[src/rtl/load_store_unit_if.sv]
// Core-side request/response bundle and memory-side port bundle for the LSU.
// Core side is valid/ready in both directions; memory side has no flow control.
interface load_store_unit_if;
  logic        req_valid;
  logic        req_ready;
  logic        req_is_store;
  logic [2:0]  req_funct3;
  logic [31:0] req_addr;
  logic [31:0] req_wdata;
  logic        resp_valid;
  logic        resp_ready;
  logic [31:0] resp_rdata;
  logic        resp_err;

  modport master (
    output req_valid, req_is_store, req_funct3, req_addr, req_wdata, resp_ready,
    input  req_ready, resp_valid, resp_rdata, resp_err
  );
  modport slave (
    input  req_valid, req_is_store, req_funct3, req_addr, req_wdata, resp_ready,
    output req_ready, resp_valid, resp_rdata, resp_err
  );
endinterface

interface load_store_unit_mem_if;
  logic [31:0] mem_addr;
  logic [31:0] mem_wdata;
  logic [3:0]  mem_mask;
  logic        mem_wr_en;
  logic        mem_rd_en;
  logic        mem_cs;
  logic [31:0] mem_rdata;

  modport master (
    output mem_addr, mem_wdata, mem_mask, mem_wr_en, mem_rd_en, mem_cs,
    input  mem_rdata
  );
  modport slave (
    input  mem_addr, mem_wdata, mem_mask, mem_wr_en, mem_rd_en, mem_cs,
    output mem_rdata
  );
endinterface

[src/rtl/load_store_unit.sv]
// Single-outstanding load/store initiator: IDLE -> ACCESS -> RESP, 2 cycles to response (1 on error).
// req_ready only in IDLE; the response is held in RESP until resp_ready.
module load_store_unit (
  input  logic                         clk,
  input  logic                         reset,
  load_store_unit_if.slave             core,
  load_store_unit_mem_if.master        mem
);

  typedef enum logic [1:0] {IDLE, ACCESS, RESP} state_e;

  state_e      state_q, state_d;
  logic        req_ready_q, req_ready_d;
  logic        resp_valid_q, resp_valid_d;
  logic        resp_err_q, resp_err_d;
  logic [31:0] resp_rdata_q, resp_rdata_d;
  logic [31:0] mem_addr_q, mem_addr_d;
  logic [31:0] mem_wdata_q, mem_wdata_d;
  logic [3:0]  mem_mask_q, mem_mask_d;
  logic        mem_wr_en_q, mem_wr_en_d;
  logic        mem_rd_en_q, mem_rd_en_d;
  logic        mem_cs_q, mem_cs_d;
  logic        is_store_q, is_store_d;
  logic [2:0]  funct3_q, funct3_d;
  logic [1:0]  off_q, off_d;

  function automatic logic req_error(input logic st, input logic [2:0] f3, input logic [1:0] off);
    logic illegal;
    logic misal;
    if (st) illegal = f3[2] | (f3[1:0] == 2'b11);
    else    illegal = (f3[1:0] == 2'b11) | (f3 == 3'b110);
    misal = ((f3[1:0] == 2'b01) && off[0]) || ((f3[1:0] == 2'b10) && (off != 2'b00));
    return illegal | misal;
  endfunction

  function automatic logic [31:0] load_extract(input logic [2:0] f3, input logic [1:0] off,
                                               input logic [31:0] rdata);
    logic [31:0] sh;
    sh = rdata >> {off, 3'b000};
    case (f3)
      3'b000:  return {{24{sh[7]}}, sh[7:0]};
      3'b001:  return {{16{sh[15]}}, sh[15:0]};
      3'b100:  return {24'd0, sh[7:0]};
      3'b101:  return {16'd0, sh[15:0]};
      default: return rdata;
    endcase
  endfunction

  always_comb begin
    state_d      = state_q;
    req_ready_d  = req_ready_q;
    resp_valid_d = resp_valid_q;
    resp_err_d   = resp_err_q;
    resp_rdata_d = resp_rdata_q;
    is_store_d   = is_store_q;
    funct3_d     = funct3_q;
    off_d        = off_q;
    // memory pins return to idle every cycle unless a new access is launched
    mem_addr_d   = 32'd0;
    mem_wdata_d  = 32'd0;
    mem_mask_d   = 4'b0000;
    mem_wr_en_d  = 1'b1;
    mem_rd_en_d  = 1'b0;
    mem_cs_d     = 1'b1;

    case (state_q)
      IDLE: begin
        if (core.req_valid) begin
          is_store_d  = core.req_is_store;
          funct3_d    = core.req_funct3;
          off_d       = core.req_addr[1:0];
          req_ready_d = 1'b0;
          if (req_error(core.req_is_store, core.req_funct3, core.req_addr[1:0])) begin
            state_d      = RESP;
            resp_valid_d = 1'b1;
            resp_err_d   = 1'b1;
            resp_rdata_d = 32'd0;
          end else begin
            state_d    = ACCESS;
            resp_err_d = 1'b0;
            mem_cs_d   = 1'b0;
            mem_addr_d = core.req_addr;
            if (core.req_is_store) begin
              mem_wr_en_d = 1'b0;
              case (core.req_funct3[1:0])
                2'b00: begin
                  mem_wdata_d = {4{core.req_wdata[7:0]}};
                  mem_mask_d  = 4'b0001 << core.req_addr[1:0];
                end
                2'b01: begin
                  mem_wdata_d = {2{core.req_wdata[15:0]}};
                  mem_mask_d  = core.req_addr[1] ? 4'b1100 : 4'b0011;
                end
                default: begin
                  mem_wdata_d = core.req_wdata;
                  mem_mask_d  = 4'b1111;
                end
              endcase
            end else begin
              mem_rd_en_d = 1'b1;
            end
          end
        end
      end
      ACCESS: begin
        state_d      = RESP;
        resp_valid_d = 1'b1;
        resp_err_d   = 1'b0;
        resp_rdata_d = is_store_q ? 32'd0 : load_extract(funct3_q, off_q, mem.mem_rdata);
      end
      RESP: begin
        if (core.resp_ready) begin
          state_d      = IDLE;
          resp_valid_d = 1'b0;
          req_ready_d  = 1'b1;
        end
      end
      default: begin
        state_d      = IDLE;
        resp_valid_d = 1'b0;
        req_ready_d  = 1'b1;
      end
    endcase
  end

  always_ff @(posedge clk or negedge reset) begin
    if (!reset) begin
      state_q      <= IDLE;
      req_ready_q  <= 1'b1;
      resp_valid_q <= 1'b0;
      resp_err_q   <= 1'b0;
      resp_rdata_q <= 32'd0;
      mem_addr_q   <= 32'd0;
      mem_wdata_q  <= 32'd0;
      mem_mask_q   <= 4'b0000;
      mem_wr_en_q  <= 1'b1;
      mem_rd_en_q  <= 1'b0;
      mem_cs_q     <= 1'b1;
      is_store_q   <= 1'b0;
      funct3_q     <= 3'd0;
      off_q        <= 2'd0;
    end else begin
      state_q      <= state_d;
      req_ready_q  <= req_ready_d;
      resp_valid_q <= resp_valid_d;
      resp_err_q   <= resp_err_d;
      resp_rdata_q <= resp_rdata_d;
      mem_addr_q   <= mem_addr_d;
      mem_wdata_q  <= mem_wdata_d;
      mem_mask_q   <= mem_mask_d;
      mem_wr_en_q  <= mem_wr_en_d;
      mem_rd_en_q  <= mem_rd_en_d;
      mem_cs_q     <= mem_cs_d;
      is_store_q   <= is_store_d;
      funct3_q     <= funct3_d;
      off_q        <= off_d;
    end
  end

  assign core.req_ready  = req_ready_q;
  assign core.resp_valid = resp_valid_q;
  assign core.resp_err   = resp_err_q;
  assign core.resp_rdata = resp_rdata_q;
  assign mem.mem_addr    = mem_addr_q;
  assign mem.mem_wdata   = mem_wdata_q;
  assign mem.mem_mask    = mem_mask_q;
  assign mem.mem_wr_en   = mem_wr_en_q;
  assign mem.mem_rd_en   = mem_rd_en_q;
  assign mem.mem_cs      = mem_cs_q;

endmodule

[src/flat_wrapper.sv]
// flat-port wrapper written by rule: the top's interface ports become plain ports
module load_store_unit_flat 
  (clk, reset, core_req_valid, core_req_is_store, core_req_funct3, core_req_addr, core_req_wdata, core_resp_ready, core_req_ready, core_resp_valid, core_resp_rdata, core_resp_err, mem_mem_addr, mem_mem_wdata, mem_mem_mask, mem_mem_wr_en, mem_mem_rd_en, mem_mem_cs, mem_mem_rdata);
  load_store_unit_if core_i ();
  load_store_unit_mem_if mem_i ();
  input  logic clk;
  input  logic reset;
  input wire logic [$bits(core_i.req_valid)-1:0] core_req_valid;
  input wire logic [$bits(core_i.req_is_store)-1:0] core_req_is_store;
  input wire logic [$bits(core_i.req_funct3)-1:0] core_req_funct3;
  input wire logic [$bits(core_i.req_addr)-1:0] core_req_addr;
  input wire logic [$bits(core_i.req_wdata)-1:0] core_req_wdata;
  input wire logic [$bits(core_i.resp_ready)-1:0] core_resp_ready;
  output wire logic [$bits(core_i.req_ready)-1:0] core_req_ready;
  output wire logic [$bits(core_i.resp_valid)-1:0] core_resp_valid;
  output wire logic [$bits(core_i.resp_rdata)-1:0] core_resp_rdata;
  output wire logic [$bits(core_i.resp_err)-1:0] core_resp_err;
  output wire logic [$bits(mem_i.mem_addr)-1:0] mem_mem_addr;
  output wire logic [$bits(mem_i.mem_wdata)-1:0] mem_mem_wdata;
  output wire logic [$bits(mem_i.mem_mask)-1:0] mem_mem_mask;
  output wire logic [$bits(mem_i.mem_wr_en)-1:0] mem_mem_wr_en;
  output wire logic [$bits(mem_i.mem_rd_en)-1:0] mem_mem_rd_en;
  output wire logic [$bits(mem_i.mem_cs)-1:0] mem_mem_cs;
  input wire logic [$bits(mem_i.mem_rdata)-1:0] mem_mem_rdata;
  assign core_i.req_valid = core_req_valid;
  assign core_i.req_is_store = core_req_is_store;
  assign core_i.req_funct3 = core_req_funct3;
  assign core_i.req_addr = core_req_addr;
  assign core_i.req_wdata = core_req_wdata;
  assign core_i.resp_ready = core_resp_ready;
  assign core_req_ready = core_i.req_ready;
  assign core_resp_valid = core_i.resp_valid;
  assign core_resp_rdata = core_i.resp_rdata;
  assign core_resp_err = core_i.resp_err;
  assign mem_mem_addr = mem_i.mem_addr;
  assign mem_mem_wdata = mem_i.mem_wdata;
  assign mem_mem_mask = mem_i.mem_mask;
  assign mem_mem_wr_en = mem_i.mem_wr_en;
  assign mem_mem_rd_en = mem_i.mem_rd_en;
  assign mem_mem_cs = mem_i.mem_cs;
  assign mem_i.mem_rdata = mem_mem_rdata;
  load_store_unit u_core (.clk(clk), .reset(reset), .core(core_i), .mem(mem_i));
endmodule
[config.mk]
export PLATFORM = ihp-sg13g2
export DESIGN_NAME = load_store_unit_flat
export DESIGN_NICKNAME = d
export VERILOG_FILES = /design/src/rtl/load_store_unit_if.sv /design/src/rtl/load_store_unit.sv /design/src/flat_wrapper.sv
export SDC_FILE = /design/constraint.sdc
export NUM_CORES = 1
export LEC_CHECK = 0
export BUFFER_PORTS_ARGS = -buffer_cell sg13g2_buf_2
export CORE_ASPECT_RATIO = 1.25
export CORE_MARGIN = 24
export CORE_UTILIZATION = 40
export DETAILED_ROUTE_END_ITERATION = 6
export PLACE_DENSITY = 0.71
export SLEW_MARGIN = 20
export SYNTH_ARGS = -nofsm -noshare
export SYNTH_HDL_FRONTEND = slang
export SYNTH_SLANG_ARGS = --single-unit
[constraint.sdc]
create_clock -name clk -period 1.15 [get_ports clk]
set_clock_uncertainty 0.1 [all_clocks]
set_input_delay 0.0575 -clock clk [delete_from_list [all_inputs] [get_ports clk]]
set_output_delay 0.0575 -clock clk [all_outputs]
set_load 0.005 [all_outputs]
==> results.py, run 1 <==
metrics = {
    "status": {
        "status": "finished with violations",
        "violations": "negative hold slack, max-fanout violations, negative setup slack",
    },
    "worst_setup_path": {
        "critPathArrivalTime_ps": 1310,
        "r2r-start": "u_core.state_q[1]$_DFFE_PN0P_",
        "ff2ff_setup_slack_ps": -20,
        "cp_max_fo": 8,
        "r2r_cells": 8,
        "worstSetupPathType": "reg -> reg",
        "critPathLaunch": "u_core.state_q[1]$_DFFE_PN0P_",
        "r2r_end": "u_core.core.resp_rdata[22]$_DFFE_PN0P_",
        "required_ps": 1290,
        "startpoint_type": "flop",
        "end_kind": "flop",
    },
    "timing": {
        "timing.final.crit_period_ps": 1175,
        "slew_violations": 0,
        "worstMarginPinSlew_ps": 240.5,
        "rsz0062_at_grt": "true",
        "period_share_pct": 102.2,
        "max_freq_mhz": 851.2,
        "slew_headroom_pct": 90.41,
        "finalSetupViolCount": 26,
        "worst_slack_ps": -24.84,
        "hold_slack_ps": -188.7,
        "report.final.hold_viol_count": 6,
        "drv_fanout": 1,
    },
    "cts": {
        "cts_buffers": 49,
        "clock_sinks": 114,
        "clk_latency_ps": 360,
        "cts_root_buf": "buf_8",
        "cts_htree_levels": 5,
        "cts_tree": "done",
        "clk_transition_reported_paths_ps": 20,
        "clk_path_buf_depth": 3,
    },
    "placed_design": {
        "dp_hpwl_um": 19480,
        "portBuffers": 209,
        "pre_cts_slack_ps": -81.99,
        "place_area_um2": 11290,
        "place_inst": 733,
        "gp_congestion": 0.6076,
    },
    "synth": {
        "synth_ff_type": "dfrbpq_1",
        "yosys.area.top_type": "dfrbpq_1",
        "syn_avg_cell_area_um2": 19.20,
        "yosysSeqAreaShare_pct": 62.97,
        "synth_cell_types": 28,
        "synth-seq-cells": 114,
        "postSynthCellCount": 462,
        "yosys-top-cells-count": "dfrbpq_1, nand2_1, and2_1",
        "synth_most_common_cell": "dfrbpq_1",
        "syn_area_um2": 8871,
        "synth_fp_nets": 566,
        "synthDominantCellAreaShare_pct": 62.97,
        "ys_top_cells_by_area": "dfrbpq_1, and2_1, nand2_1, a22oi_1, a21oi_1",
        "ys_warn_count": 1,
    },
    "hold_path": {
        "worstHoldEndpoint": "u_core.off_q[0]$_DFFE_PN0P_",
        "worstHoldStart": "core_req_addr[0]",
        "hp-class": "in -> reg",
        "hold_path_depth": 3,
    },
    "routing": {
        "drt_pre_antenna_iters": 4,
        "drtIter0Drc": 383,
        "drt-vias-per-instance": 5.692,
        "post_drt_wl_per_cell_um": 31.77,
        "post-route-drc-count": 0,
        "routed_wl_um": 29070,
        "vias": 5208,
        "ant_nets": 0,
    },
    "grt": {
        "antenna_found_initial": 0,
        "grt_remaining_overflow": 0,
        "grt_pass1_vias": 5269,
        "grt_usage_pct": 9.561,
        "grt_max_degree": 17,
        "grt_pass1_wl_um": 41210,
    },
    "finish": {
        "layout-drive-gt1-share_pct": 38.69,
        "final_util_pct": 69.95,
        "fin_cells": 915,
        "area_delta_synth_final_pct": 70.42,
        "fin_area_um2": 15120,
        "fillerInstances": 906,
        "antennaDiodeCount": 0,
        "nets": 1007,
    },
    "floorplanning": {
        "core-area_um2": 21610,
        "dieHeight_um": 214.5,
        "die_x_um": 181.2,
        "row_count": 43,
        "fp.dieArea_um2": 38870,
        "tap_cells": 0,
        "start_util_pct": 41.05,
        "io-pin-count": 210,
    },
    "run": {
        "cap_violations": 0,
    },
    "power": {
        "pwr_density_cell_nw_per_um2": 929.8,
        "vdd_ir_drop_max_uv": 11620,
        "leakage_nw": 577.8,
    },
}
-- worst max path at each step --
stage	endpoint	slack, ps
after floorplan	u_core.core.resp_rdata[18]$_DFFE_PN0P_	-10
after global placement	u_core.core.resp_rdata[13]$_DFFE_PN0P_	-20
after detailed placement	u_core.core.resp_rdata[11]$_DFFE_PN0P_	-80
after CTS	u_core.mem.mem_mask[2]$_DFF_PN0_	-20
after global routing	u_core.core.resp_rdata[22]$_DFFE_PN0P_	-140
final	u_core.core.resp_rdata[22]$_DFFE_PN0P_	-20
-- registers in the layout, indices dropped and copies added, names as in the netlist --
name                    flops
u_core.core.resp_rdata     32
u_core.mem.mem_addr        32
u_core.mem.mem_wdata       32
u_core.mem.mem_mask         4
u_core.funct3_q             3
u_core.off_q                2
u_core.state_q              2
u_core.core.req_ready       1
u_core.core.resp_err        1
u_core.core.resp_valid      1
u_core.is_store_q           1
u_core.mem.mem_cs           1
u_core.mem.mem_rd_en        1
u_core.mem.mem_wr_en        1
-- per-layer routing --
layer | GRT usage (%) | wire, um | up-vias | part of all wire, %
Metal1 | - | - | 2548 | -
Metal2 | 24.28 | 15060 | 2456 | 52
Metal3 | 14.88 | 12680 | 204 | 44
Metal4 | 0.2688 | 1330 | 0 | 4.6
Metal5 | 0 | 0 | - | 0
-- layout by cell type (no fill, tap or decap), drive strengths merged, types with 6 or more instances in the layout --
| master | count |
|---|---|
| a21oi | 37 |
| a22oi | 33 |
| and2 | 56 |
| buf | 364 |
| dfrbpq | 114 |
| dlygate4sd3 | 103 |
| inv | 35 |
| mux2 | 16 |
| nand2 | 67 |
| nand2b | 6 |
| nor2 | 19 |
| nor2b | 11 |
| o21ai | 34 |
-- logic make-up (layout without fill, tap and decap cells) --
family	after synthesis	count (layout)	share of synthesized area [%]
AOI/OAI and AO/OA	112	112	12.61
xor gates and xnor gates	1	1	0.1637
buffers and inverters	50	503	4.828
DFF	114	114	62.97
muxes	16	16	3.273
and+or+nand+nor	169	169	16.16
-- final cells by class --
type                    count  area, um2  share of cell area [%]
flip-flops and latches    114       5590                   36.98
repair buffers            419       4823                   31.90
multi-input cells         298       3006                   19.89
clock buffers              49       1504                   9.950
inverters                  21      117.9                  0.7801
clock inverters            14      76.20                  0.5041
-- report_power, final --
part           switching, mW  internal [mW]
clock                   1.64           4.15
sequential             0.182           5.97
combinational          0.978           1.13
-- critical path: stages (launching register included) --
cell and delay, ps:
dfrbpq_2 180, buf_4 70, nand2b_2 110, nor2_2 70, buf_1 90, and2_2 160
buf_4 140, a22oi_1 80, nand2_2 50
-- through the flow --
step / power, mW / setup TNS (ps) / hold slack [ps]
after floorplan: 6.985 / -120.4 / 10.28
after global placement: 7.789 / -119.3 / 95.79
after detailed placement: 7.844 / -1339 / 96.35
after CTS: 13.88 / -79.06 / -201.4
after global routing: 14.55 / -4684 / -185.2
final: 14.06 / -333.8 / -188.7
-- repair_timing --
item | CTS | global route
setup buffers | 4 | 13
hold buffers | 104 | 1
pin swaps | 1 | 29
setup endpoints to repair | 52 | 94
gates cloned | 0 | 0
gates resized for setup | 17 | 57
endpoints found under the hold margin | 120 | 10
Power figures use the tool's default switching activity.
==> run 2, diff against run 1 <==
--- a/config.mk
+++ b/config.mk
@@ -8,9 +8,8 @@
 export BUFFER_PORTS_ARGS = -buffer_cell sg13g2_buf_2
 export CORE_ASPECT_RATIO = 1.25
 export CORE_MARGIN = 24
-export CORE_UTILIZATION = 40
+export CORE_UTILIZATION = 35
 export DETAILED_ROUTE_END_ITERATION = 6
-export PLACE_DENSITY = 0.71
 export SLEW_MARGIN = 20
 export SYNTH_ARGS = -nofsm -noshare
 export SYNTH_HDL_FRONTEND = slang
==> run 2 against run 1 <==
The flow finishes with violations (max-fanout violations, negative setup slack). Combinational power barely moved. Worst setup slack improved by 5.2 ps. Count of clock-buffer cells in the layout did not move. Non-clock buffer count rose by 16. Maximum frequency rose by 0.45%. Largest power group unchanged. Highest routed layer unchanged.
==> results.py, run 2 (synthesized netlist as in run 1, its figures left out) <==
metrics = {
    "status": {
        "status": "finished with violations",
        "violations": "max-fanout violations, negative setup slack",
    },
    "finish": {
        "antennaDiodeCount": 0,
        "final_common_cell": "buf_2",
        "fillerInstances": 1180,
        "area_delta_synth_final_pct": 72.69,
        "layout-drive-gt1-share_pct": 38.24,
        "fin_area_um2": 15320,
        "nets": 1023,
        "fin_cells": 931,
        "layout_common_cells": "buf_2, dfrbpq_1, dlygate4sd3_1, buf_1, buf_8",
    },
    "routing": {
        "wl_metal4_um": 655,
        "post-route-drc-count": 0,
        "vias": 5007,
        "wirelength_metal2_um": 15130,
        "drtIter0Drc": 261,
        "post_drt_wl_per_cell_um": 29.98,
        "drt_pre_antenna_iters": 4,
        "drt-vias-per-instance": 5.378,
        "routed_wl_um": 27910,
        "ant_nets": 0,
        "wl_metal3_um": 12130,
    },
    "cts": {
        "clk_transition_reported_paths_ps": 20,
        "clk_path_buf_depth": 3,
        "clock_sinks": 114,
        "cts_htree_levels": 5,
        "cts_buffers": 49,
        "cts_root_buf": "buf_8",
        "clk_latency_ps": 360,
        "cts_tree": "done",
    },
    "floorplanning": {
        "fp.dieArea_um2": 43030,
        "dieHeight_um": 226.0,
        "tap_cells": 0,
        "row_count": 46,
        "start_util_pct": 35.91,
        "core-area_um2": 24700,
        "io-pin-count": 210,
        "die_x_um": 190.4,
    },
    "timing": {
        "report.final.hold_viol_count": 0,
        "finalSetupViolCount": 17,
        "worstMarginPinSlew_ps": 270.6,
        "max_freq_mhz": 855.0,
        "rsz0062_at_grt": "true",
        "hold_slack_ps": 31.45,
        "slew_headroom_pct": 89.21,
        "timing.final.crit_period_ps": 1170,
        "slew_violations": 0,
        "drv_fanout": 1,
        "worst_slack_ps": -19.60,
        "period_share_pct": 101.7,
    },
    "run": {
        "cap_violations": 0,
    },
    "worst_setup_path": {
        "required_ps": 1290,
        "startpoint_type": "flop",
        "end_kind": "flop",
        "worstSetupPathType": "reg -> reg",
        "cp_max_fo": 7,
        "critPathArrivalTime_ps": 1310,
    },
    "power": {
        "pwr_density_cell_nw_per_um2": 917.2,
        "vdd_ir_drop_max_uv": 18450,
        "finalPower_mw": 14.05,
        "leakage_nw": 755.2,
    },
    "grt": {
        "grt_usage_pct": 8.464,
        "grt_max_degree": 17,
        "grt_remaining_overflow": 0,
        "grt_pass1_wl_um": 40500,
        "grt_pass1_vias": 5325,
        "antenna_found_initial": 0,
    },
    "placed_design": {
        "portBuffers": 209,
        "place_area_um2": 11410,
        "gp_congestion": 0.5897,
        "place_inst": 744,
        "dp_hpwl_um": 20580,
    },
    "hold_path": {
        "hp-class": "in -> reg",
    },
}
run 2: worst max-delay path: stages (launching register included):
cell and delay, ps:
dfrbpq_2 180, nand2b_2 120, nor3_2 130, a21oi_2 90, buf_8 120, buf_1 100
a22oi_1 130, nand2_2 70
run 2: timing repair:
action | 4_1_cts | 5_1_grt
pin swaps | 10 | 14
endpoints found under the setup margin | 87 | 91
hold buffers | 105 | 0
setup buffers | 11 | 11
resized for setup | 19 | 58
endpoints found under the hold margin | 114 | 0
run 2: layer usage:
metal   vias to the layer above  GRT usage [%]  part of all wire [%]
Metal3                      109          13.50                    43
Metal4                        0         0.1236                   2.3
Metal1                     2581              -                     -
Metal2                     2317          21.03                    54
Metal5                        -              0                     0
run 2: cell type report:
cell class	instances	area [um2]	area share [%]
flip-flops and latches	114	5590	36.49
repair buffers	435	5049	32.96
multi-input cells	298	2981	19.46
clock buffers	49	1504	9.819
inverters	21	117.9	0.7699
clock inverters	14	76.20	0.4975
run 2: worst paths after layout:
kind	from	to	slack, ps	depth (start not counted)
min in group asynchronous	reset	u_core.funct3_q[1]$_DFFE_PN0P_	320	3
worst min-delay path	core_req_addr[1]	u_core.state_q[0]$_DFFE_PN0P_	30	5
worst max-delay path	u_core.state_q[1]$_DFFE_PN0P_	u_core.core.resp_rdata[28]$_DFFE_PN0P_	-20	7
worst max register to register	u_core.state_q[1]$_DFFE_PN0P_	u_core.core.resp_rdata[28]$_DFFE_PN0P_	-20	7
worst min register to register	u_core.core.resp_rdata[2]$_DFFE_PN0P_	u_core.core.resp_rdata[2]$_DFFE_PN0P_	190	2
max in group asynchronous	reset	u_core.core.resp_rdata[4]$_DFFE_PN0P_	310	4
run 2: power by group:
part	switching, mW	total [mW]	internal, mW
combinational	0.975	2.14	1.16
clock	1.62	5.77	4.15
sequential	0.169	6.14	5.97
run 2: metrics by stage:
step                      TNS [ps]  setup slack, ps  utilization, %
after floorplan             -120.4           -12.04               -
after global placement      -942.9           -50.84           46.17
after detailed placement     -4585           -120.8           46.17
after CTS                   -148.9           -28.61           60.30
after global routing         -1616           -81.93           62.01
final                       -148.9           -19.60           62.01
==> run 3, diff against run 2 <==
==> constraint.sdc (replaced) <==
create_clock -name clk -period 1.15 [get_ports clk]
set_clock_uncertainty 0.1 [all_clocks]
set_input_delay 0.115 -clock clk [delete_from_list [all_inputs] [get_ports clk]]
set_output_delay 0.115 -clock clk [all_outputs]
set_load 0.005 [all_outputs]
==> run 3 against run 2 <==
The run ends with max-fanout violations unresolved. Maximum frequency rose by 1.9%. Sequential power about the same. Die area stayed put. Register-to-register slack better by 20 ps. Sequential share of layout area down 0.15 points. Largest cell class unchanged. Highest routed layer unchanged.
==> results.py, run 3 (synthesized netlist as in run 1, its figures left out) <==
metrics = {
    "routing": {
        "vias": 5116,
        "drt-vias-per-instance": 5.513,
        "post_drt_wl_per_cell_um": 30.30,
        "drtIter0Drc": 253,
        "post-route-drc-count": 0,
        "ant_nets": 0,
        "drt_pre_antenna_iters": 4,
        "routed_wl_um": 28110,
    },
    "cts": {
        "clk_transition_reported_paths_ps": 20,
        "clk_path_buf_depth": 3,
        "cts_buffers": 49,
        "clock_sinks": 114,
        "cts_htree_levels": 5,
        "cts_root_buf": "buf_8",
        "cts_tree": "done",
        "clk_latency_ps": 370,
    },
    "placed_design": {
        "gp_congestion": 0.5880,
        "pre_cts_slack_ps": -151.0,
        "place_inst": 748,
        "dp_hpwl_um": 20170,
        "portBuffers": 209,
    },
    "finish": {
        "nets": 1020,
        "final_common_cell": "buf_2",
        "multi_input_area_um2": 3014,
        "fin_cells": 928,
        "antennaDiodeCount": 0,
        "final_util_pct": 62.29,
        "layout-drive-gt1-share_pct": 39.22,
        "seqCellArea_um2": 5592,
        "fillerInstances": 1146,
        "area_delta_synth_final_pct": 73.47,
        "layout_common_cells": "buf_2, dfrbpq_1, dlygate4sd3_1, buf_1, buf_8",
    },
    "timing": {
        "rsz0062_at_grt": "true",
        "max_freq_mhz": 871.4,
        "period_share_pct": 99.79,
        "slew_headroom_pct": 88.20,
        "finalSetupViolCount": 0,
        "worst_slack_ps": 2.459,
        "report.final.hold_viol_count": 0,
        "hold_slack_ps": 61.05,
        "slew_violations": 0,
        "worstMarginPinSlew_ps": 295.9,
        "drv_fanout": 1,
        "timing.final.crit_period_ps": 1148,
    },
    "worst_setup_path": {
        "r2r_cells": 7,
        "ff2ff_setup_slack_ps": 2,
        "required_ps": 1280,
        "startpoint_type": "flop",
        "r2r-start": "u_core.state_q[1]$_DFFE_PN0P_",
        "r2r_end": "u_core.mem.mem_wdata[20]$_DFF_PN0_",
        "cp_max_fo": 6,
        "worstSetupPathType": "reg -> reg",
        "end_kind": "flop",
        "critPathArrivalTime_ps": 1280,
    },
    "run": {
        "cap_violations": 0,
    },
    "power": {
        "seqPwrFrac_pct": 43.6,
        "comb_power_share_pct": 15.3,
        "clkPwrFrac_pct": 41.1,
        "leakage_nw": 756.9,
        "p_int_mw": 11.30,
        "swShare_pct": 19.78,
        "finalPower_mw": 14.08,
        "pwr_density_cell_nw_per_um2": 915.3,
        "vdd_ir_drop_max_uv": 22860,
        "switchingPower_mw": 2.786,
    },
    "grt": {
        "grt_pass1_vias": 5429,
        "antenna_found_initial": 0,
        "grt_usage_pct": 8.521,
        "grt_remaining_overflow": 0,
        "grt_use_metal3_pct": 13.64,
        "use_metal2_pct": 21.09,
        "grt_pass1_wl_um": 40870,
        "use_metal4_pct": 0.1442,
        "grt_max_degree": 17,
        "busiest_layer": "Metal2",
    },
    "hold_path": {
        "hp-class": "in -> reg",
        "worstHoldStart": "core_req_funct3[0]",
        "worstHoldEndpoint": "u_core.funct3_q[0]$_DFFE_PN0P_",
        "hold_path_depth": 3,
    },
    "floorplanning": {
        "core-area_um2": 24700,
        "dieHeight_um": 226.0,
        "die_x_um": 190.4,
        "io-pin-count": 210,
        "tap_cells": 0,
        "start_util_pct": 35.91,
        "row_count": 46,
        "fp.dieArea_um2": 43030,
    },
    "status": {
        "violations": "max-fanout violations",
        "status": "finished with violations",
    },
}
-- run 3: stage by stage --
step	setup TNS, ps	instance area, um2
floorplan	-120.4	8880
global placement	-5162	11550
detailed placement	-6609	11560
CTS	0	14910
global route	-2889	15390
finish	0	15390
-- run 3: what timing repair did --
action	CTS	global route
setup buffers	4	13
hold endpoints to repair	112	0
resized for setup	15	57
setup endpoints to repair	80	97
pin swaps	6	47
hold buffers	102	0
-- run 3: how the worst max path moves through the flow --
| stage | from | end | slack, ps |
|---|---|---|---|
| 4_1_cts | u_core.off_q[0]$_DFFE_PN0P_ | u_core.core.resp_rdata[17]$_DFFE_PN0P_ | 1 |
| 3_3_place_gp | core_req_funct3[0] | u_core.core.resp_rdata[5]$_DFFE_PN0P_ | -110 |
| 2_1_floorplan | u_core.off_q[0]$_DFFE_PN0P_ | u_core.core.resp_rdata[18]$_DFFE_PN0P_ | -10 |
| 3_5_place_dp | core_req_funct3[0] | u_core.core.resp_rdata[1]$_DFFE_PN0P_ | -150 |
| 6_report | u_core.state_q[1]$_DFFE_PN0P_ | u_core.mem.mem_wdata[20]$_DFF_PN0_ | 2 |
| 5_1_grt | u_core.state_q[1]$_DFFE_PN0P_ | u_core.mem.mem_wdata[28]$_DFF_PN0_ | -90 |
-- run 3: cell type report --
cell class	count	area share, %
sequential	114	36.34
timing repair buffer	432	33.04
multi-input combinational	298	19.58
clock buffer	49	9.775
inverter	21	0.7664
clock inverter	14	0.4952
-- run 3: power by group through the flow --
stage | registers, mW | clock network, mW | logic (mW)
2_1_floorplan | 6.14 | 0 | 0.850
3_3_place_gp | 6.17 | 0 | 1.72
3_5_place_dp | 6.17 | 0 | 1.76
4_1_cts | 6.14 | 5.86 | 2.01
5_1_grt | 6.17 | 6.10 | 2.34
6_report | 6.14 | 5.79 | 2.16
-- run 3: routing by layer --
layer,vias up,wire (um)
Metal4,0,772
Metal3,131,12260
Metal2,2405,15080
Metal1,2580,-
Metal5,-,0
-- run 3: critical path, cell delays in order (launching register included) --
cell and delay [ps]:
dfrbpq_2 190, nand2b_2 130, nor2_2 90, nand2_2 70, or2_2 180, buf_8 110
buf_2 90, nor2_2 60
